### config.mk
export PLATFORM = asap7
export DESIGN_NAME = decode_stage_pipe_flat
export DESIGN_NICKNAME = d
export VERILOG_FILES = /design/src/rtl/decode_pkg.sv /design/src/rtl/decode_stage_pipe_if.sv /design/src/rtl/decode_regfile_2r1w.sv /design/src/rtl/decode_stage_pipe.sv /design/src/flat_wrapper.sv
export SDC_FILE = /design/constraint.sdc
export NUM_CORES = 2
export LEC_CHECK = 0
export BUFFER_PORTS_ARGS = -buffer_cell BUFx2_ASAP7_75t_R
export CAP_MARGIN = 20
export CORE_MARGIN = 1.5
export CORE_UTILIZATION = 36
export CORNER = WC
export DETAILED_ROUTE_END_ITERATION = 10
export PLACE_DENSITY = 0.53
export SLEW_MARGIN = 20
export SYNTH_ARGS = -nofsm -noshare
export SYNTH_HDL_FRONTEND = slang
export SYNTH_HIERARCHICAL = 1
export SYNTH_MINIMUM_KEEP_SIZE = 0
export SYNTH_SLANG_ARGS = --single-unit
### constraint.sdc
# times in ps, capacitances in fF
create_clock -name reloj -period 802 [get_ports reloj]
set_input_delay 120.3 -clock reloj [delete_from_list [all_inputs] [get_ports reloj]]
set_output_delay 120.3 -clock reloj [all_outputs]
set_load 2 [all_outputs]
### src/rtl/decode_pkg.sv
// decode_pkg: immediate-select codes and default widths shared by the decode stage (no ports)
package decode_pkg;
  localparam int DEF_DATA_W = 32;
  localparam int DEF_ADDR_W = 5;
  localparam int DEF_IMD_W = 16;
  localparam int DEF_JADDR_W = 26;
  typedef enum logic [1:0] {
    IMM_ZERO = 2'b00,
    IMM_SIGN = 2'b01,
    IMM_UPPER = 2'b10,
    IMM_ZERO_ALT = 2'b11
  } imm_sel_e;
endpackage

### src/rtl/decode_stage_pipe_if.sv
// decode_stage_pipe_if: fetch-side handshake + fields, writeback port, ID/EX outputs; slave = stage view, master = driver view
interface decode_stage_pipe_if
  import decode_pkg::*;
#(
  parameter int DATA_W = DEF_DATA_W,
  parameter int ADDR_W = DEF_ADDR_W,
  parameter int IMD_W = DEF_IMD_W,
  parameter int JADDR_W = DEF_JADDR_W
);
  logic in_valid, in_ready, flush;
  logic [ADDR_W-1:0] DIR_A, DIR_B, DIR_DST, DIR_WRA;
  logic DST_WR, REG_WR;
  logic [IMD_W-1:0] IMD;
  logic [1:0] IMD_SEL;
  logic [JADDR_W-1:0] JADDR;
  logic [DATA_W-1:0] DI;
  logic out_valid, out_ready;
  logic [DATA_W-1:0] DOA, DOB, out_imm;
  logic [JADDR_W-1:0] out_addr;
  logic [ADDR_W-1:0] out_dst;
  logic out_dst_wr, hazard;
  modport slave (
    input in_valid, flush, DIR_A, DIR_B, DIR_DST, DST_WR, IMD, IMD_SEL, JADDR,
    input REG_WR, DIR_WRA, DI, out_ready,
    output in_ready, out_valid, DOA, DOB, out_imm, out_addr, out_dst, out_dst_wr, hazard
  );
  modport master (
    output in_valid, flush, DIR_A, DIR_B, DIR_DST, DST_WR, IMD, IMD_SEL, JADDR,
    output REG_WR, DIR_WRA, DI, out_ready,
    input in_ready, out_valid, DOA, DOB, out_imm, out_addr, out_dst, out_dst_wr, hazard
  );
endinterface

### src/rtl/decode_regfile_2r1w.sv
// decode_regfile_2r1w: 2 async-read/1 write register array (clk, we_n active-low, wra/di write, ra/rb -> doa/dob); R0 reads 0 when ZERO_R0; DECODE_BYPASS_EN forwards di to matching reads
module decode_regfile_2r1w #(
  parameter int DATA_W = 32,
  parameter int ADDR_W = 5,
  parameter int ZERO_R0 = 1
) (
  input logic clk,
  input logic we_n,
  input logic [ADDR_W-1:0] wra,
  input logic [DATA_W-1:0] di,
  input logic [ADDR_W-1:0] ra,
  input logic [ADDR_W-1:0] rb,
  output logic [DATA_W-1:0] doa,
  output logic [DATA_W-1:0] dob
);
`ifdef DECODE_BYPASS_EN
  localparam bit BYP = 1'b1;
`else
  localparam bit BYP = 1'b0;
`endif
  logic [DATA_W-1:0] mem [2**ADDR_W];
  logic wr_ok;
  assign wr_ok = ~we_n & ~(ZERO_R0 != 0 && wra == '0);
  always_ff @(posedge clk)
    if (wr_ok) mem[wra] <= di;
  always_comb begin
    doa = (ZERO_R0 != 0 && ra == '0) ? '0 : (BYP && wr_ok && wra == ra) ? di : mem[ra];
    dob = (ZERO_R0 != 0 && rb == '0) ? '0 : (BYP && wr_ok && wra == rb) ? di : mem[rb];
  end
endmodule

### src/rtl/decode_stage_pipe.sv
// decode_stage_pipe: regfile + immediate extender + pending-write scoreboard behind a valid/ready ID/EX register (reloj, async reset, bus = decode_stage_pipe_if.slave); DECODE_BYPASS_EN enables writeback forwarding
module decode_stage_pipe
  import decode_pkg::*;
#(
  parameter int DATA_W = DEF_DATA_W,
  parameter int ADDR_W = DEF_ADDR_W,
  parameter int IMD_W = DEF_IMD_W,
  parameter int JADDR_W = DEF_JADDR_W,
  parameter int ZERO_R0 = 1
) (
  input logic reloj,
  input logic reset,
  decode_stage_pipe_if.slave bus
);
  localparam int DEPTH = 2 ** ADDR_W;
  logic [DEPTH-1:0] pend, pend_vis, wb_bit, set_bit, kill_bit;
  logic [DATA_W-1:0] rd_a, rd_b, imm;
  logic accept;
  decode_regfile_2r1w #(
    .DATA_W(DATA_W),
    .ADDR_W(ADDR_W),
    .ZERO_R0(ZERO_R0)
  ) u_rf (
    .clk(reloj),
    .we_n(bus.REG_WR),
    .wra(bus.DIR_WRA),
    .di(bus.DI),
    .ra(bus.DIR_A),
    .rb(bus.DIR_B),
    .doa(rd_a),
    .dob(rd_b)
  );
  assign wb_bit = bus.REG_WR ? '0 : DEPTH'(1) << bus.DIR_WRA;
`ifdef DECODE_BYPASS_EN
  assign pend_vis = pend & ~wb_bit;
`else
  assign pend_vis = pend;
`endif
  assign bus.hazard = pend_vis[bus.DIR_A] | pend_vis[bus.DIR_B] | (bus.DST_WR & pend_vis[bus.DIR_DST]);
  assign bus.in_ready = ~bus.flush & ~bus.hazard & (~bus.out_valid | bus.out_ready);
  assign accept = bus.in_valid & bus.in_ready;
  assign set_bit = (accept & bus.DST_WR & ~(ZERO_R0 != 0 && bus.DIR_DST == '0)) ? DEPTH'(1) << bus.DIR_DST : '0;
  assign kill_bit = (bus.flush & bus.out_valid & bus.out_dst_wr) ? DEPTH'(1) << bus.out_dst : '0;
  always_comb
    imm = bus.IMD_SEL == IMM_SIGN ? DATA_W'($signed(bus.IMD)) :
          bus.IMD_SEL == IMM_UPPER ? DATA_W'(bus.IMD) << (DATA_W - IMD_W) : DATA_W'(bus.IMD);
  always_ff @(posedge reloj or posedge reset)
    if (reset) begin
      pend <= '0;
      bus.out_valid <= 1'b0;
      bus.DOA <= '0;
      bus.DOB <= '0;
      bus.out_imm <= '0;
      bus.out_addr <= '0;
      bus.out_dst <= '0;
      bus.out_dst_wr <= 1'b0;
    end else begin
      pend <= (pend & ~wb_bit & ~kill_bit) | set_bit;
      if (bus.flush) bus.out_valid <= 1'b0;
      else if (accept) begin
        bus.out_valid <= 1'b1;
        bus.DOA <= rd_a;
        bus.DOB <= rd_b;
        bus.out_imm <= imm;
        bus.out_addr <= bus.JADDR;
        bus.out_dst <= bus.DIR_DST;
        bus.out_dst_wr <= bus.DST_WR;
      end else if (bus.out_ready) bus.out_valid <= 1'b0;
    end
endmodule

### src/flat_wrapper.sv
// flat-port wrapper written by rule: the top's interface ports become plain ports
module decode_stage_pipe_flat import decode_pkg::*;
#(
  parameter int DATA_W = DEF_DATA_W,
  parameter int ADDR_W = DEF_ADDR_W,
  parameter int IMD_W = DEF_IMD_W,
  parameter int JADDR_W = DEF_JADDR_W,
  parameter int ZERO_R0 = 1
)
  (reloj, reset, bus_in_valid, bus_flush, bus_DIR_A, bus_DIR_B, bus_DIR_DST, bus_DST_WR, bus_IMD, bus_IMD_SEL, bus_JADDR, bus_REG_WR, bus_DIR_WRA, bus_DI, bus_out_ready, bus_in_ready, bus_out_valid, bus_DOA, bus_DOB, bus_out_imm, bus_out_addr, bus_out_dst, bus_out_dst_wr, bus_hazard);
  decode_stage_pipe_if #(.DATA_W(DATA_W), .ADDR_W(ADDR_W), .IMD_W(IMD_W), .JADDR_W(JADDR_W)) bus_i ();
  input logic reloj;
  input logic reset;
  input wire logic [$bits(bus_i.in_valid)-1:0] bus_in_valid;
  input wire logic [$bits(bus_i.flush)-1:0] bus_flush;
  input wire logic [$bits(bus_i.DIR_A)-1:0] bus_DIR_A;
  input wire logic [$bits(bus_i.DIR_B)-1:0] bus_DIR_B;
  input wire logic [$bits(bus_i.DIR_DST)-1:0] bus_DIR_DST;
  input wire logic [$bits(bus_i.DST_WR)-1:0] bus_DST_WR;
  input wire logic [$bits(bus_i.IMD)-1:0] bus_IMD;
  input wire logic [$bits(bus_i.IMD_SEL)-1:0] bus_IMD_SEL;
  input wire logic [$bits(bus_i.JADDR)-1:0] bus_JADDR;
  input wire logic [$bits(bus_i.REG_WR)-1:0] bus_REG_WR;
  input wire logic [$bits(bus_i.DIR_WRA)-1:0] bus_DIR_WRA;
  input wire logic [$bits(bus_i.DI)-1:0] bus_DI;
  input wire logic [$bits(bus_i.out_ready)-1:0] bus_out_ready;
  output wire logic [$bits(bus_i.in_ready)-1:0] bus_in_ready;
  output wire logic [$bits(bus_i.out_valid)-1:0] bus_out_valid;
  output wire logic [$bits(bus_i.DOA)-1:0] bus_DOA;
  output wire logic [$bits(bus_i.DOB)-1:0] bus_DOB;
  output wire logic [$bits(bus_i.out_imm)-1:0] bus_out_imm;
  output wire logic [$bits(bus_i.out_addr)-1:0] bus_out_addr;
  output wire logic [$bits(bus_i.out_dst)-1:0] bus_out_dst;
  output wire logic [$bits(bus_i.out_dst_wr)-1:0] bus_out_dst_wr;
  output wire logic [$bits(bus_i.hazard)-1:0] bus_hazard;
  assign bus_i.in_valid = bus_in_valid;
  assign bus_i.flush = bus_flush;
  assign bus_i.DIR_A = bus_DIR_A;
  assign bus_i.DIR_B = bus_DIR_B;
  assign bus_i.DIR_DST = bus_DIR_DST;
  assign bus_i.DST_WR = bus_DST_WR;
  assign bus_i.IMD = bus_IMD;
  assign bus_i.IMD_SEL = bus_IMD_SEL;
  assign bus_i.JADDR = bus_JADDR;
  assign bus_i.REG_WR = bus_REG_WR;
  assign bus_i.DIR_WRA = bus_DIR_WRA;
  assign bus_i.DI = bus_DI;
  assign bus_i.out_ready = bus_out_ready;
  assign bus_in_ready = bus_i.in_ready;
  assign bus_out_valid = bus_i.out_valid;
  assign bus_DOA = bus_i.DOA;
  assign bus_DOB = bus_i.DOB;
  assign bus_out_imm = bus_i.out_imm;
  assign bus_out_addr = bus_i.out_addr;
  assign bus_out_dst = bus_i.out_dst;
  assign bus_out_dst_wr = bus_i.out_dst_wr;
  assign bus_hazard = bus_i.hazard;
  decode_stage_pipe #(.DATA_W(DATA_W), .ADDR_W(ADDR_W), .IMD_W(IMD_W), .JADDR_W(JADDR_W), .ZERO_R0(ZERO_R0)) u_core (.reloj(reloj), .reset(reset), .bus(bus_i));
endmodule
* After elaboration in Yosys (flattened, before gate mapping) *
Memory sizes are Yosys's and may differ from the RTL's.
Cells that the tools add are included.
W data, S select, Z words.

word-level totals
  bits in registers = 161
  bits in latches = 0
  RAM bits = 1024
  memory bits (read-only) = 0
  output and inout port bits = 131
  memories = 1

memories
  memory           words  width  rd ports  clocked after Yosys merged registers in  wr ports  RTL line                   text
  u_core.u_rf.mem  32     32     2         0                                        1         decode_regfile_2r1w.sv:21  logic [DATA_W-1:0] mem [2**ADDR_W];

operators by class
  add/sub/neg operators = 0
  multiply operators = 0
  div/mod/pow operators = 0
  magnitude comparators = 3
  equality and inequality tests = 2
  shift-type cells = 3
  multiplexer cells = 18
  bitwise logic cells = 23
  reductions and logical operators = 6

operators by type and width
  kind                    number
  $mux W32                7
  $shl A1 B5 Y32 const A  3
  $and A32 B32 Y32        2
  $not A32 Y32            2
  $or A32 B32 Y32         1
  $logic_not A5 Y1        4
  $lt A5 B6 Y1 const B    3
  $bmux W1 S5             3
  $and A1 B1 Y1           9
  $mux W1                 8
  $not A1 Y1              6
  $or A1 B1 Y1            3
  $reduce_bool A3 Y1      1
  $eq A2 B1 Y1 const B    1
  $eq A2 B2 Y1 const B    1
  $reduce_and A2 Y1       1

* Depth between registers and ports, before layout *
  depth after elaboration = 12
  mapped depth = 13
  mapped depth without buffers = 8

* Hierarchy *
Netlist, hierarchy kept.

modules (own cells, without submodules)
  module               times used  cells each  area each (um^2)  seq. area each (um^2)
  decode_regfile_2r1w  1           7062        836.353           289.267
  decode_stage_pipe    1           988         131.541           61.032

* Worst setup path after synthesis *
OpenSTA, ideal clock, no wires.

  kind = input to output
  start = input bus_DIR_DST[1]
  end = output bus_in_ready
  data arrival time = 570.4 ps
  setup slack = 111.3 ps
  stages on the path = 12
  path buffers = 5
  cells stage by stage = BUFx6f -> BUFx12f -> AND2x4 -> AND2x2 -> OR4x1 -> AO32x1 -> OA211x2 -> AO221x1 -> BUFx6f -> BUFx12f -> BUFx4f -> NOR3x1

between the ends
  longest elaborated chain between the ends = 7

RTL lines
  item                           RTL line                 text
  start, declared                flat_wrapper.sv:18       input wire logic [$bits(bus_i.DIR_DST)-1:0] bus_DIR_DST;
  $bmux W1 S5                    decode_stage_pipe.sv:39  assign bus.hazard = pend_vis[bus.DIR_A] | pend_vis[bus.DIR_B] | (bus.DST_WR & pend_vis[bus.DIR_DST]);
  $mux W1 (implied by the code)  decode_stage_pipe.sv:39
  $and A1 B1 Y1                  decode_stage_pipe.sv:39
  $or A1 B1 Y1                   decode_stage_pipe.sv:39
  net bus_hazard                 flat_wrapper.sv:35       output wire logic [$bits(bus_i.hazard)-1:0] bus_hazard;
  $not A1 Y1                     decode_stage_pipe.sv:40  assign bus.in_ready = ~bus.flush & ~bus.hazard & (~bus.out_valid | bus.out_ready);
  $and A1 B1 Y1 (2 in series)    decode_stage_pipe.sv:40
  end, declared                  flat_wrapper.sv:27       output wire logic [$bits(bus_i.in_ready)-1:0] bus_in_ready;

The timed path passes the listed nets, and every way through them passes these cells. The select of a mux whose other input is x is not followed.

* Worst setup path in the final report *
  start = register u_core.pend[10]
  end = output bus_in_ready

between the ends
  longest elaborated chain between the ends = 7
  elaborated cells on any way between the ends = 12
  those cells by class = 6 x mux; 6 x bitwise

RTL lines
  item                                           RTL line                 text
  start, declared                                decode_stage_pipe.sv:16  logic [DEPTH-1:0] pend, pend_vis, wb_bit, set_bit, kill_bit;
  start signal, assigned                         decode_stage_pipe.sv:58  pend <= (pend & ~wb_bit & ~kill_bit) | set_bit;
  $bmux W1 S5                                    decode_stage_pipe.sv:39
  $mux W1 (implied by the code)                  decode_stage_pipe.sv:39
  $or A1 B1 Y1 or $and A1 B1 Y1 (tied branches)  decode_stage_pipe.sv:39
  $or A1 B1 Y1 (*)                               decode_stage_pipe.sv:39
  $not A1 Y1 (*)                                 decode_stage_pipe.sv:40
  $and A1 B1 Y1 (*) (2 in series)                decode_stage_pipe.sv:40

Mark *: on every way between the ends. The rest lies on a longest branch, timed or not. The select of a mux whose other input is x is not followed.

==> out/qor.csv <==
stage,metric,value,unit
outcome,run status,"complete, no violations",
clock_tree,CTS tree,built,
finish,post-layout util,38.0,%
finish,synthesis-to-layout area growth,4.93,%
floorplan,cell row count,191,
setup_path,required time of the critical path,682,ps
place,DP HPWL,22.2,mm
grt,vias in the first global route,62800,
floorplan,Die Ht,54.9,µm
clock_tree,CTS Sinks,1153,
setup_path,critical path data arrival time,650,ps
clock_tree,Worst-Skew Late Latency,140,ps
grt,All-Layer GR Usage,12.8,%
place,IO buf count,233,
sta,RSZ-0062 raised after global routing,false,
setup_path,crit path launch type,register,
sta,Fin. Hold Viols,0,
routing,drt wl/cell,3.94,µm
grt,gr ovfl total,0,
clock_tree,CTS buffer count,73,
synthesis,post-synthesis sequential area ratio,36.2,%
power_and_ir_drop,Worst IR Drop VDD,0.00199,V
routing,drt pass-1 iters,6,
sta,PnR worst setup slack,31.6,ps
finish,nets,8089,
min_path,worst hold path type,primary input to async pin,
sta,relative slew slack,17.0,%
place,pre-CTS setup slack,26.4,ps
clock_tree,hold buffers post-CTS,0,
setup_path,worst-path maximum fanout,11,
grt,first-pass GRT wire length,45.7,mm
routing,Routed Antenna Nets,0,
clock_tree,CTS Root Cell,BUFx16f,
sta,minimum clock period,770,ps
clock_tree,H-tree Lvls,3,
setup_path,critical path class,register to primary output,
power_and_ir_drop,power per cell area,5120,mW/mm²
floorplan,Die Width,54.9,µm
setup_path,Setup crit end kind,primary output,
sta,Worst-Margin Slew,266,ps
floorplan,Die ar.,0.00301,mm²
sta,Max Fclk,1300,MHz
routing,Via Count,77000,
synthesis,ys flop type,DFFHQNx1,
setup_path,register-to-register setup slack,124,ps
sta,setup TNS,0,ps
setup_path,Worst Path Buf+Inv,1,
routing,Iter 0 DRT Violations,2437,
power_and_ir_drop,Leak,10.6,µW
place,Inst Count DP,8480,
synthesis,synthesized cell area,968,µm²
clock_tree,CTS resizes,0,
floorplan,core area,0.00267,mm²
synthesis,Mapped Cells,8050,
floorplan,Ports,234,
synthesis,Seq cells post-synth,1153,
sta,period utilisation layout,96.1,%
setup_path,critical path's top delay family,compound AO/OA/AOI/OAI gates,
sta,WHS,14.2,ps
run,Max Cap Viol,0,
setup_path,worst path cell trace,NAND2x1 > OA211x2 > OR4x1 > AO32x1 > OA211x2 > AO221x2 > NOR3x1 > BUFx2,
clock_tree,"Clk pin slew, worst setup/hold paths",20,ps
grt,largest net degree at the start of global routing,73,
clock_tree,clk buf depth,3,
finish,fin cells,8621,
setup_path,CP max-delay cell,DFFASRHQNx1,
routing,Via density,8.93,
sta,Max Slew Vio Count,0,
finish,# diodes,0,
setup_path,CP peak stage delay,113,ps
setup_path,critical path's most frequent cell,OA211x2,
finish,layout cell share with drive strength beyond 1,27.0,%
synthesis,Synth Warn #,35,
synthesis,syn avg cell area,0.120,µm²
place,routability cong.,0.611,
floorplan,Initial Utilization,36.2,%
routing,DRC viols,0,
sta,Clock Skew,15.1,ps
synthesis,Cell variety after synth,41,
synthesis,post-synthesis async set-or-reset flop share,14.0,%
routing,drt total wl,34.0,mm
sta,# setup viols final,0,
[layout make-up]
cell class / instances / area (µm²)
Fill cell: 13100 / 1660
Multi-Input combinational cell: 5314 / 519
Sequential cell: 1153 / 350
Timing Repair Buffer: 544 / 48.4
Clock buffer: 115 / 39.4
Inverter: 739 / 32.8
Tap cell: 575 / 16.8
Tie cell: 161 / 7.04
Clock inverter: 20 / 2.00
[per-stage QoR]
step,total power (µW),instance area (µm²)
after floorplan,3520,975
after global placement,3820,973
after detailed placement,3820,973
after CTS,5190,1010
after global routing,5340,1020
final,5200,1020
[power breakdown]
part	switching [µW]	internal, µW
sequential	293	1940
combinational	729	840
clock	520	868
total	1540	3640
[synth_stat cells (7+ instances only)]
cell         instances  area (µm²)
OA31x2              34        7.44
OR5x1               11        1.28
BUFx3              130        11.4
AND3x1             167        14.6
AO221x1             93        13.6
NOR2x1             859        75.1
OA22x2               7        1.02
AOI21x1              9        1.05
OA33x2              20        2.92
DFFHQNx1           992         289
AO31x2              20        4.67
OR4x1               32        3.27
AND2x2             148        12.9
AOI211x1            42        7.35
OAI21x1             38        4.43
OR3x1              411        36.0
OR2x2               51        4.46
OA211x2            824        96.1
DFFASRHQNx1        161        61.0
AO32x1              37        4.32
OA222x2             19        3.32
INVx1              732        32.0
BUFx4f              16        1.87
AO21x1            1236         108
BUFx2              675        49.2
OA21x2             353        36.0
OAI22x1              9        1.31
BUFx6f              17        2.48
NAND2x1            871        76.2
[flip-flops by register name, indices dropped and copies added (netlist names)]
signal / cells
u_core/u_rf/mem: 992
u_core/bus.DOA: 32
u_core/bus.DOB: 32
u_core/bus.out_imm: 32
u_core/pend: 32
u_core/bus.out_addr: 26
u_core/bus.out_dst: 5
u_core/bus.out_dst_wr: 1
u_core/bus.out_valid: 1
[per-layer routing]
metal	track usage (%)	vias to the layer above	routed length (µm)
M5	2.13	24	881
M2	30.2	43600	12900
M4	4.78	461	4380
M3	25.4	5726	15800
M6	0.0507	6	22
M7	0.100	-	30
M1	-	27100	-
[layout by cell type (no fill, tap or decap), types with 37 or more instances in the layout]
master / instances
INVx1: 728
OA21x2: 353
OA211x2: 824
AO221x1: 92
BUFx24: 72
AND2x2: 148
OAI21x1: 38
AO21x1: 1236
DFFASRHQNx1: 161
BUFx3: 63
BUFx6f: 57
AO32x1: 37
DFFHQNx1: 992
BUFx2: 371
BUFx5: 51
OR3x1: 411
NOR2x1: 859
TIEHIx1: 161
AND3x1: 167
NAND2x1: 871
OR2x2: 51
AOI211x1: 42
[worst paths after layout]
| check | start | endpoint | depth (start not counted) |
|---|---|---|---|
| worst max-delay path | u_core/pend[10]$_DFF_PP0_ | bus_in_ready | 8 |
| worst min-delay path | reset | u_core/bus.out_addr[17]$_DFFE_PP0P_ | 2 |
| worst max register to register | u_core/pend[10]$_DFF_PP0_ | u_core/bus.out_addr[22]$_DFFE_PP0P_ | 9 |
| worst min register to register | u_core/bus.out_imm[6]$_DFFE_PP0P_ | u_core/bus.out_imm[6]$_DFFE_PP0P_ | 1 |
| max in group asynchronous | reset | u_core/pend[23]$_DFF_PP0_ | 3 |
| min in group reloj | bus_IMD[5] | u_core/bus.out_imm[5]$_DFFE_PP0P_ | 4 |
[kinds of logic after synthesis]
logic type      share of synthesized area (%)
compound gates                           30.3
buf+inv                                  10.2
flops                                    36.2
other cells                           0.00452
simple gates                             23.3
[repair_timing]
item,4_1_cts,5_1_grt
setup buffers,2,0
endpoints found under the setup margin,1,0
endpoints found under the hold margin,0,0
Note: power is estimated with default switching activity, not from simulation.
